File: src/rtl/mem_arb_pkg.sv
// -----------------------------------------------------------------------------
// mem_arb_pkg
// Shared types and default constants for the memory arbiter slice.
//   state_t : arbiter FSM states (IDLE, BUSY, RESP)
//   owner_t : access owner encoding (OWN_CPU=0, OWN_DMA=1)
//   DEF_*   : default values for the arbiter parameters
//   CNT_W   : width of the BUSY-cycle counter (covers TIMEOUT up to 255)
// -----------------------------------------------------------------------------
package mem_arb_pkg;

   localparam int DEF_ADDR_W  = 12;
   localparam int DEF_DATA_W  = 16;
   localparam int DEF_TIMEOUT = 15;
   localparam int CNT_W       = 8;

   typedef enum logic [1:0] {
      IDLE = 2'd0,
      BUSY = 2'd1,
      RESP = 2'd2
   } state_t;

   typedef enum logic {
      OWN_CPU = 1'b0,
      OWN_DMA = 1'b1
   } owner_t;

endpackage

File: src/rtl/arb_timeout_cnt.sv
// -----------------------------------------------------------------------------
// arb_timeout_cnt
// Counts BUSY cycles of the arbiter and flags the last allowed one.
// Ports:
//   clk     in  rising-edge clock
//   rst     in  asynchronous active-low reset
//   clear   in  return the count to 0 (held while the arbiter is not BUSY)
//   enable  in  count this cycle (arbiter is BUSY)
//   expired out high in the BUSY cycle whose count equals TIMEOUT-1
// -----------------------------------------------------------------------------
module arb_timeout_cnt
   import mem_arb_pkg::*;
#(
   parameter int TIMEOUT = DEF_TIMEOUT
) (
   input  logic clk,
   input  logic rst,
   input  logic clear,
   input  logic enable,
   output logic expired
);

   localparam logic [CNT_W-1:0] LAST = CNT_W'(TIMEOUT - 1);

   logic [CNT_W-1:0] cnt;

   // Saturate at LAST so the count can never wrap back below it.
   always_ff @(posedge clk or negedge rst) begin
      if (!rst) begin
         cnt <= '0;
      end else if (clear) begin
         cnt <= '0;
      end else if (enable && (cnt != LAST)) begin
         cnt <= cnt + 1'b1;
      end
   end

   assign expired = enable && (cnt == LAST);

endmodule

File: src/rtl/mem_arbiter.sv
// -----------------------------------------------------------------------------
// mem_arbiter
// Two-requester (CPU, DMA) single-port memory arbiter with BUSY timeout.
// One access at a time: IDLE grants and latches the request, BUSY drives the
// memory until memReady or timeout, RESP pulses the owner's ack for one cycle.
//
// Handshake: a requester raises xReq with stable command fields and holds it
// until its xAck pulse; the command is captured at the grant edge, so later
// changes on the requester inputs do not affect the access. The memory side
// sees memReq high for the whole access and completes it with memReady.
//
// Ports:
//   clk, rst                       clock, asynchronous active-low reset
//   cpuReq/Write/Addr/Wdata, cpuAck CPU requester
//   dmaReq/Write/Addr/Wdata, dmaAck DMA requester
//   rdata, err                     read data / timeout flag, valid with an ack
//   memReq/Write/Addr/Wdata        memory command
//   memRdata, memReady             memory response
//   busy                           high whenever the FSM is not IDLE
//
// Build option: MEM_ARB_ROUND_ROBIN_EN selects round-robin conflict
// resolution; without it the CPU always wins a conflict.
// -----------------------------------------------------------------------------
module mem_arbiter
   import mem_arb_pkg::*;
#(
   parameter int ADDR_W  = DEF_ADDR_W,
   parameter int DATA_W  = DEF_DATA_W,
   parameter int TIMEOUT = DEF_TIMEOUT
) (
   input  logic              clk,
   input  logic              rst,
   input  logic              cpuReq,
   input  logic              cpuWrite,
   input  logic [ADDR_W-1:0] cpuAddr,
   input  logic [DATA_W-1:0] cpuWdata,
   output logic              cpuAck,
   input  logic              dmaReq,
   input  logic              dmaWrite,
   input  logic [ADDR_W-1:0] dmaAddr,
   input  logic [DATA_W-1:0] dmaWdata,
   output logic              dmaAck,
   output logic [DATA_W-1:0] rdata,
   output logic              err,
   output logic              memReq,
   output logic              memWrite,
   output logic [ADDR_W-1:0] memAddr,
   output logic [DATA_W-1:0] memWdata,
   input  logic [DATA_W-1:0] memRdata,
   input  logic              memReady,
   output logic              busy
);

   state_t            state, state_nxt;
   owner_t            owner;
   owner_t            grant_own;
   logic              lat_write;
   logic [ADDR_W-1:0] lat_addr;
   logic [DATA_W-1:0] lat_wdata;
   logic              expired;

`ifdef MEM_ARB_ROUND_ROBIN_EN
   owner_t            last_grant;
`endif

   // Conflict resolution; a lone request always wins.
   always_comb begin
      grant_own = OWN_CPU;
      if (cpuReq && dmaReq) begin
`ifdef MEM_ARB_ROUND_ROBIN_EN
         grant_own = (last_grant == OWN_CPU) ? OWN_DMA : OWN_CPU;
`else
         grant_own = OWN_CPU;
`endif
      end else if (dmaReq) begin
         grant_own = OWN_DMA;
      end
   end

   arb_timeout_cnt #(
      .TIMEOUT (TIMEOUT)
   ) u_timeout (
      .clk     (clk),
      .rst     (rst),
      .clear   (state != BUSY),
      .enable  (state == BUSY),
      .expired (expired)
   );

   // FSM state register.
   always_ff @(posedge clk or negedge rst) begin
      if (!rst) begin
         state <= IDLE;
      end else begin
         state <= state_nxt;
      end
   end

   // FSM next state and outputs. memReady wins over expiry in the same cycle.
   always_comb begin
      state_nxt = state;
      memReq    = 1'b0;
      memWrite  = 1'b0;
      cpuAck    = 1'b0;
      dmaAck    = 1'b0;
      busy      = 1'b1;
      case (state)
         IDLE: begin
            busy = 1'b0;
            if (cpuReq || dmaReq) begin
               state_nxt = BUSY;
            end
         end
         BUSY: begin
            memReq   = 1'b1;
            memWrite = lat_write;
            if (memReady || expired) begin
               state_nxt = RESP;
            end
         end
         RESP: begin
            cpuAck    = (owner == OWN_CPU);
            dmaAck    = (owner == OWN_DMA);
            state_nxt = IDLE;
         end
         default: begin
            state_nxt = IDLE;
         end
      endcase
   end

   assign memAddr  = lat_addr;
   assign memWdata = lat_wdata;

   // Grant capture and response datapath.
   always_ff @(posedge clk or negedge rst) begin
      if (!rst) begin
         owner      <= OWN_CPU;
         lat_write  <= 1'b0;
         lat_addr   <= '0;
         lat_wdata  <= '0;
         rdata      <= '0;
         err        <= 1'b0;
`ifdef MEM_ARB_ROUND_ROBIN_EN
         last_grant <= OWN_DMA;
`endif
      end else begin
         if ((state == IDLE) && (cpuReq || dmaReq)) begin
            owner     <= grant_own;
            lat_write <= (grant_own == OWN_CPU) ? cpuWrite : dmaWrite;
            lat_addr  <= (grant_own == OWN_CPU) ? cpuAddr  : dmaAddr;
            lat_wdata <= (grant_own == OWN_CPU) ? cpuWdata : dmaWdata;
`ifdef MEM_ARB_ROUND_ROBIN_EN
            last_grant <= grant_own;
`endif
         end
         if (state == BUSY) begin
            if (memReady) begin
               if (!lat_write) begin
                  rdata <= memRdata;
               end
               err <= 1'b0;
            end else if (expired) begin
               err   <= 1'b1;
               rdata <= '0;
            end
         end
      end
   end

endmodule

File: config.mk
export PLATFORM = asap7
export DESIGN_NAME = mem_arbiter
export DESIGN_NICKNAME = d
export VERILOG_FILES = /design/src/rtl/mem_arb_pkg.sv /design/src/rtl/arb_timeout_cnt.sv /design/src/rtl/mem_arbiter.sv
export SDC_FILE = /design/constraint.sdc
export NUM_CORES = 1
export LEC_CHECK = 0
export CAP_MARGIN = 40
export CORE_MARGIN = 1.2
export CORE_UTILIZATION = 57
export CORNER = BC
export DETAILED_ROUTE_END_ITERATION = 12
export DONT_BUFFER_PORTS = 1
export PLACE_DENSITY_LB_ADDON = 0.08
export SLEW_MARGIN = 10
export SYNTH_ARGS = -nofsm -noshare
export SYNTH_HDL_FRONTEND = slang
export SYNTH_HIERARCHICAL = 1
export SYNTH_MINIMUM_KEEP_SIZE = 0
export SYNTH_SLANG_ARGS = --single-unit
File: constraint.sdc
# times in ps, capacitances in fF
create_clock -name clk -period 190 [get_ports clk]
set_clock_uncertainty 10 [all_clocks]
set_input_delay 28.5 -clock clk [delete_from_list [all_inputs] [get_ports clk]]
set_output_delay 28.5 -clock clk [all_outputs]
set_load 2 [all_outputs]
==> impl_metrics.yaml, run 1 <==
sta:
  max_freq_mhz: 5140
  rsz0062_at_grt: "yes"
  setup_viol: 16
  worst_pin_slew_ps: 62.5
  relSlewSlack_pct: 80.5
  finalCritPeriodShare_pct: 102
  min_period_ps: 195
  final_max_slew_viol_count: 0
  layout_setup_ws_ps: -4.71
  finalHoldViolCount: 0
finish:
  nets: 575
  fillers: 337
  syn2layout_area_growth_pct: 34.3
  drive_gt1_share_pct: 42.5
  diodes: 0
floorplan:
  die_h_um: 11.1
  die-area_um2: 124
  start_util_pct: 60.1
  die_w_um: 11.1
  core_area_um2: 72.3
  fp-row-count: 31
  io_pins: 129
hold_path:
  hold_path_end: "state[0]$_DFFE_PN0P_"
  hold_path_depth: 3
  hold_path.class: "primary input to flop"
  min_from: "dmaReq"
drt:
  drtIter0Drc: 44
  drc: 0
  dr.pass1.iters: 4
  via_count: 3558
  wl_mm: 1.01
  via_per_inst: 6.32
  routedWlPerCell_um: 1.80
  detail-route-antenna-nets: 0
placement:
  hpwl_um: 666
  gp_congestion: 0.571
  port_buffers: 0
  dp_slack_ps: 6.47
status:
  violations: "setup timing"
  status: "finished with violations"
setup_path:
  rr_worst_depth: 7
  crit_required_ps: 211
  cp_slowest_cell: "DFFASRHQNx1"
  crit_fanout: 16
  r2r-end: "rdata[5]$_DFFE_PN0P_"
  rrSetupSlack_ps: -5
  worstPathCellList: "INVx2 > NOR2x2 > BUFx3 > AND3x1 > AO21x2 > NAND2x2 > AO32x2"
  end_kind: "flop"
  cp.arrival_ps: 215
  criticalPathCategory: "flop to flop"
  r2r-start: "state[1]$_DFFE_PN0P_"
  crit_path_start_kind: "flop"
  slowest_delay_ps: 49
yosys:
  synth_top_cell_by_area: "DFFASRHQNx1"
  synth_top_area_share_pct: 49.7
  yosysMostFrequentCell: "DFFASRHQNx1"
  syn_inst: 313
  synthArstFlopShare_pct: 100
  synth_area_per_cell_um2: 0.139
  yosysWarnings: 33
  synth-seq-area-share_pct: 49.7
  synth_area_leaders: "DFFASRHQNx1, OA21x2, AND3x1"
  ys_ff_latch: 57
  synthFlopType: "DFFASRHQNx1"
  synth_area_um2: 43.5
  yosysUniqueCellTypes: 31
  synth_commonest_cells: "DFFASRHQNx1, INVx1, AND3x1"
pwr:
  peakVddDrop_uv: 10900
  leakagePower_nw: 28.7
  power.total_w: 0.00219
  cellPowerDensity_nw_per_um2: 37600
grt:
  overflow: 0
  grt_max_degree: 58
  grtUsageTotal_pct: 9.82
  grt_pass1_vias: 3443
  grt_pass1_wl_mm: 1.56
clocking:
  cts_buffers: 9
  cts-root-buf: "BUFx2"
  clk_pin_slew_worst_paths_ps: 22
  cts.sinks: 57
  cts_tree: "built"
  cts_buffer_depth: 2
  htreeDepth: 3
  clk_latency_ps: 44
run:
  maxCapViolCount: 0
[layout by cell type (no fill, tap or decap), types with 3 or more instances in the layout]
| master | n |
|---|---|
| AO21x1 | 34 |
| BUFx6f | 3 |
| INVx2 | 4 |
| AO32x2 | 7 |
| DFFASRHQNx1 | 57 |
| AND4x2 | 3 |
| INVx1 | 51 |
| AO32x1 | 6 |
| NAND2x1 | 33 |
| OA21x2 | 32 |
| TIEHIx1 | 57 |
| OR4x1 | 3 |
| BUFx3 | 17 |
| BUFx12 | 3 |
| OAI21x1 | 3 |
| BUFx2 | 125 |
| AND2x4 | 3 |
| AND3x1 | 36 |
[logic make-up after synthesis]
| family | Yosys count | share of synthesized area, % |
|---|---|---|
| xor+xnor | 3 | 1.14 |
| other cells | 2 | 0.201 |
| flops | 57 | 49.7 |
| buf+inv | 76 | 10.1 |
| simple gates | 90 | 19.2 |
| compound gates | 85 | 19.7 |
[stage by stage]
step / hold slack, ps / instances / TNS, ps / area (um2) / utilization, %
after floorplan: 1.60 / 368 / -115 / 45.9 / -
after global placement: 2.67 / 428 / 0 / 47.5 / 65.7
after detailed placement: 2.58 / 428 / 0 / 47.5 / 65.7
after CTS: -12.2 / 550 / -2.25 / 57.1 / 79.0
after global routing: 0.933 / 563 / -120 / 58.4 / 80.7
final: 0.614 / 563 / -58.3 / 58.4 / 80.7
[worst max-delay path by stage]
stage / cells past startpoint / from / end
5_1_grt: 5 / state[1]$_DFFE_PN0P_ / memWrite
4_1_cts: 7 / state[1]$_DFFE_PN0P_ / u_timeout/cnt[3]$_DFFE_PN0P_
3_5_place_dp: 5 / state[0]$_DFFE_PN0P_ / u_timeout/cnt[3]$_DFFE_PN0P_
3_3_place_gp: 5 / state[0]$_DFFE_PN0P_ / u_timeout/cnt[3]$_DFFE_PN0P_
6_report: 7 / state[1]$_DFFE_PN0P_ / rdata[5]$_DFFE_PN0P_
2_1_floorplan: 8 / state[1]$_DFFE_PN0P_ / rdata[10]$_DFFE_PN0P_
[layer usage]
metal | wire length (um) | GRT usage [%]
M2 | 302 | 18.4
M3 | 483 | 19.6
M4 | 135 | 4.94
M5 | 92 | 5.42
M6 | 0 | 0
M7 | 0 | 0
[cell type report]
| class | count | area, um2 | share of cell area (%) |
|---|---|---|---|
| Clock buffer | 13 | 1.43 | 2.45 |
| Clock inverter | 3 | 0.233 | 0.400 |
| Inverter | 56 | 2.55 | 4.37 |
| Multi-Input combinational cell | 178 | 17.5 | 30.0 |
| Sequential cell | 57 | 21.6 | 37.0 |
| Tap cell | 62 | 1.81 | 3.10 |
| Tie cell | 57 | 2.49 | 4.27 |
| Timing Repair Buffer | 137 | 10.7 | 18.4 |
[where the power goes]
| part | internal [W] | total, W | switching (W) |
|---|---|---|---|
| sequential | 0.000705 | 0.000825 | 0.000121 |
| combinational | 0.000461 | 0.00101 | 0.000551 |
| clock | 0.000184 | 0.000357 | 0.000173 |
[sequential cells by signal, summed over array words and instances (netlist names)]
name           cells
memWdata          16
rdata             16
memAddr           12
u_timeout/cnt      8
state              2
err                1
lat_write          1
owner              1
[critical path: cells and delay by family, from the launching register on]
kind,cells,cell delay (ps)
AOI/OAI and AO/OA,2,45
buffers and inverters,2,30
DFF,1,49
and+or+nand+nor,3,45
[timing repair]
item / in CTS / in global routing
endpoints found under the hold margin: 106 / 24
gates cloned: 1 / 0
setup endpoints to repair: 1 / 23
pin swaps: 7 / 2
gates resized for setup: 4 / 3
hold buffers: 102 / 12
setup buffers: 4 / 0
Note: power is estimated with default switching activity, not from simulation.
==> inputs of run 2 (changes only) <==
==> constraint.sdc (replaced) <==
# times in ps, capacitances in fF
create_clock -name clk -period 190 [get_ports clk]
set_clock_uncertainty 10 [all_clocks]
set_input_delay 38 -clock clk [delete_from_list [all_inputs] [get_ports clk]]
set_output_delay 38 -clock clk [all_outputs]
set_load 2 [all_outputs]
==> impl_metrics.yaml, run 2 (same netlist as run 1, synthesis figures left out) <==
status:
  status: "finished with violations"
  violations: "setup timing"
drt:
  drtIter0Drc: 88
  drc: 0
  dr.pass1.iters: 4
  wl_m2_um: 300
  via_count: 3466
  wl_m3_um: 465
  via_per_inst: 6.65
  dr_wl_m4_um: 131
  detail-route-antenna-nets: 0
  wl_um: 992
  routedWlPerCell_um: 1.90
sta:
  hold-worst-slack_ps: 3.63
  layout_setup_ws_ps: -9.24
  tns_ps: -25.7
  finalHoldViolCount: 0
  rsz0062_at_grt: "yes"
  max_freq_mhz: 5020
  relSlewSlack_pct: 81.6
  finalCritPeriodShare_pct: 105
  setup_viol: 6
  min_period_ps: 199
  final_max_slew_viol_count: 0
  worst_pin_slew_ps: 58.9
setup_path:
  criticalPathCategory: "flop to output pin"
  worstPathCellList: "INVx2 > NOR2x2 > BUFx6f > INVx5 > NOR2x2"
  rrSetupSlack_ps: -9
  critical-path-top-delay-family: "flip-flops"
  cp.arrival_ps: 151
  crit_fanout: 6
  crit_path_start_kind: "flop"
  slowest_delay_ps: 48
  cpMostUsedCell: "NOR2x2"
  end_kind: "output pin"
  cp_slowest_cell: "DFFASRHQNx1"
  critical_path_buf_inv_count: 3
  crit_required_ps: 142
finish:
  final_util_pct: 77.6
  nets: 533
  drive_gt1_share_pct: 38.1
  final_cell_mix: "BUFx2, DFFASRHQNx1, TIEHIx1, INVx1"
  diodes: 0
  syn2layout_area_growth_pct: 29.1
  layout_commonest_cell: "BUFx2"
grt:
  grtUsagem4_pct: 4.65
  grtUsageTotal_pct: 9.44
  grt_pass1_wl_mm: 1.49
  grt_max_degree: 58
  overflow: 0
  grt_pass1_vias: 3268
  global_route.usage.m3_pct: 17.6
  grtUsagem2_pct: 18.7
  top_usage_layer: "M2"
clocking:
  clk_latency_ps: 44
  cts.sinks: 57
  cts_buffers: 9
  cts-root-buf: "BUFx2"
  clk_pin_slew_worst_paths_ps: 23
  cts_buffer_depth: 2
  cts_tree: "built"
  htreeDepth: 3
pwr:
  peakVddDrop_uv: 8380
  leakagePower_nw: 27.8
  cellPowerDensity_nw_per_um2: 40200
placement:
  port_buffers: 0
  hpwl_um: 656
  gp_congestion: 0.575
hold_path:
  hold_path.class: "primary input to flop"
floorplan:
  fp-row-count: 31
  die_w_um: 11.1
  start_util_pct: 60.1
  die_h_um: 11.1
  io_pins: 129
  die-area_um2: 124
  core_area_um2: 72.3
run:
  maxCapViolCount: 0
## run 2: final cells by class
cell class | instances | area (um2)
tie cells | 57 | 2.49
repair buffers | 95 | 8.02
clock buffers | 13 | 1.53
fillers | 362 | 16.2
multi-input cells | 178 | 17.8
flip-flops and latches | 57 | 21.6
well taps | 62 | 1.81
inverters | 56 | 2.64
clock inverters | 3 | 0.219
## run 2: path summary, 6_finish.rpt
kind | from | end | depth (start not counted)
worst max-delay path | state[1]$_DFFE_PN0P_ | memWrite | 5
worst min-delay path | memRdata[12] | rdata[12]$_DFFE_PN0P_ | 3
worst max register to register | state[1]$_DFFE_PN0P_ | u_timeout/cnt[3]$_DFFE_PN0P_ | 8
worst min register to register | memAddr[10]$_DFFE_PN0P_ | memAddr[10]$_DFFE_PN0P_ | 2
max in group asynchronous | rst | u_timeout/cnt[5]$_DFFE_PN0P_ | 4
min in group asynchronous | rst | memAddr[7]$_DFFE_PN0P_ | 3
## run 2: what timing repair did
item	4_1_cts	5_1_grt
resized for setup	12	8
gates cloned	1	2
hold buffers	62	3
setup endpoints to repair	3	21
endpoints found under the hold margin	106	20
pin swaps	1	7
setup buffers	4	5
## run 2: per-stage QoR
stage	worst slack, ps	instance area, um2	instances	total power, W
after floorplan	-12.5	45.9	368	0.00166
after global placement	8.92	47.5	427	0.00171
after detailed placement	5.58	47.5	427	0.00172
after CTS	-11.9	54.6	510	0.00218
after global routing	-16.3	56.1	521	0.00233
final	-9.24	56.1	521	0.00226
## run 2: worst min-delay path: cells and delay by family
kind | cells | cell delay, ps
simple gates | 1 | 12
compound gates | 1 | 12
buf+inv | 1 | 10
## run 2: where the power goes
part / total (W) / switching (W) / internal (W)
Clock: 0.000371 / 0.000170 / 0.000200
Sequential: 0.000826 / 0.000122 / 0.000705
Combinational: 0.00106 / 0.000563 / 0.000496
Total: 0.00226 / 0.000855 / 0.00140
## run 2: layer usage
layer | vias up | part of all wire [%]
M7 | - | 0
M6 | 0 | 0
M5 | 0 | 9.6
M4 | 85 | 13
M3 | 307 | 47
M2 | 1815 | 30
M1 | 1259 | -
==> inputs of run 3 (changes only) <==
Settings changed: SETUP_SLACK_MARGIN set to 2.0.
==> impl_metrics.yaml, run 3 (same netlist as run 1, synthesis figures left out) <==
floorplan:
  core_area_um2: 72.3
  die-area_um2: 124
  die_h_um: 11.1
  start_util_pct: 60.1
  io_pins: 129
  fp-row-count: 31
  die_w_um: 11.1
finish:
  drive_gt1_share_pct: 40.4
  layout_commonest_cell: "BUFx2"
  diodes: 0
  layout.cells.non_filler: 525
  syn2layout_area_growth_pct: 31.4
  final_cell_mix: "BUFx2, DFFASRHQNx1, TIEHIx1, INVx1"
  nets: 537
run:
  maxCapViolCount: 0
hold_path:
  hold_path.class: "primary input to flop"
pwr:
  p_int_w: 0.00144
  netSwitchingPower_w: 0.000891
  power_frac_seq_pct: 35.9
  switching_share_pct: 38.2
  comb_power_share_pct: 48.2
  cellPowerDensity_nw_per_um2: 40900
  leakagePower_nw: 29.0
  peakVddDrop_uv: 8630
  clkPwrFrac_pct: 15.9
setup_path:
  crit_required_ps: 211
  worstPathCellList: "INVx2 > NOR2x2 > BUFx3 > BUFx6f > INVx5 > OR4x1 > XOR2x2 > AND2x2"
  criticalPathCategory: "flop to flop"
  cp_slowest_cell: "DFFASRHQNx1"
  end_kind: "flop"
  slowest_delay_ps: 48
  crit_fanout: 5
  crit_path_start_kind: "flop"
  cp.arrival_ps: 221
clocking:
  cts_tree: "built"
  clk_pin_slew_worst_paths_ps: 23
  clk_latency_ps: 44
  cts-root-buf: "BUFx2"
  cts_buffer_depth: 2
  cts.sinks: 57
  htreeDepth: 3
  cts_buffers: 9
sta:
  finalCritPeriodShare_pct: 105
  min_period_ps: 200
  layout_setup_ws_ps: -9.64
  max_freq_mhz: 5010
  relSlewSlack_pct: 81.4
  final_max_slew_viol_count: 0
  setup_viol: 21
  finalHoldViolCount: 0
  worst_pin_slew_ps: 59.4
  rsz0062_at_grt: "yes"
drt:
  wl_mm: 1.00
  dr.pass1.iters: 3
  routedWlPerCell_um: 1.91
  via_count: 3492
  drc: 0
  via_per_inst: 6.65
  drtIter0Drc: 65
  detail-route-antenna-nets: 0
placement:
  gp_congestion: 0.575
  dp_slack_ps: 5.58
  port_buffers: 0
  placedCellCount: 427
  hpwl_um: 656
grt:
  grt_pass1_wl_mm: 1.49
  grt_max_degree: 58
  overflow: 0
  grtUsageTotal_pct: 9.44
  grt_pass1_vias: 3268
status:
  status: "finished with violations"
  violations: "setup timing"
==> run 3: metrics by stage <==
step                      hold WS (ps)  instance area (um2)  TNS, ps  total power (W)  util [%]
after floorplan                   11.1                 45.9     -115          0.00166         -
after global placement            12.2                 47.5        0          0.00171      65.7
after detailed placement          12.1                 47.5        0          0.00172      65.7
after CTS                         2.65                 54.6    -27.4          0.00218      75.5
after global routing             0.158                 57.1     -173          0.00241      79.0
final                             3.91                 57.1    -54.3          0.00233      79.0
==> run 3: worst paths after layout <==
path                                          from                           end  slack (ps)  cells after the start
setup / recovery              state[1]$_DFFE_PN0P_  u_timeout/cnt[3]$_DFFE_PN0P_         -10                      8
hold / removal                        memRdata[12]         rdata[12]$_DFFE_PN0P_           4                      3
setup reg to reg              state[1]$_DFFE_PN0P_  u_timeout/cnt[3]$_DFFE_PN0P_         -10                      8
hold reg to reg            memAddr[10]$_DFFE_PN0P_       memAddr[10]$_DFFE_PN0P_          38                      2
max in group asynchronous                      rst  u_timeout/cnt[5]$_DFFE_PN0P_         106                      4
min in group asynchronous                      rst        memAddr[7]$_DFFE_PN0P_           9                      3
==> run 3: area by class of cell <==
class / instances / area, um2
multi-input combinational: 178 / 18.3
sequential: 57 / 21.6
tap: 62 / 1.81
timing repair buffer: 99 / 8.57
clock inverter: 3 / 0.219
tie: 57 / 2.49
fill: 356 / 15.2
inverter: 56 / 2.64
clock buffer: 13 / 1.53
==> run 3: timing repair <==
| action | CTS | global route |
|---|---|---|
| cloned | 1 | 4 |
| endpoints found under the hold margin | 106 | 20 |
| pin swaps | 1 | 9 |
| hold buffers | 62 | 3 |
| endpoints found under the setup margin | 13 | 41 |
| resized for setup | 12 | 24 |
| setup buffers | 4 | 7 |
==> run 3: power by group through the flow <==
stage,logic [W],registers [W],clock network (W)
2_1_floorplan,0.000825,0.000833,0
5_1_grt,0.00118,0.000847,0.000387
3_3_place_gp,0.000879,0.000834,0
3_5_place_dp,0.000887,0.000835,0
4_1_cts,0.000986,0.000825,0.000373
6_report,0.00112,0.000838,0.000371
==> run 3: worst max-delay path, delay by kind of cell, from the launching register on <==
| kind | cells | cell delay (ps) |
|---|---|---|
| DFF | 1 | 48 |
| buffers and inverters | 4 | 43 |
| and+or+nand+nor | 3 | 58 |
| xor gates and xnor gates | 1 | 26 |
==> run 3: layer usage <==
metal  wire length (um)  vias up  global-route usage [%]
M1                    -     1267                       -
M2                  306     1854                    18.7
M3                  474      285                    17.6
M4                  125       86                    4.65
M5                   97        0                    5.85
M6                    0        0                       0
M7                    0        -                       0
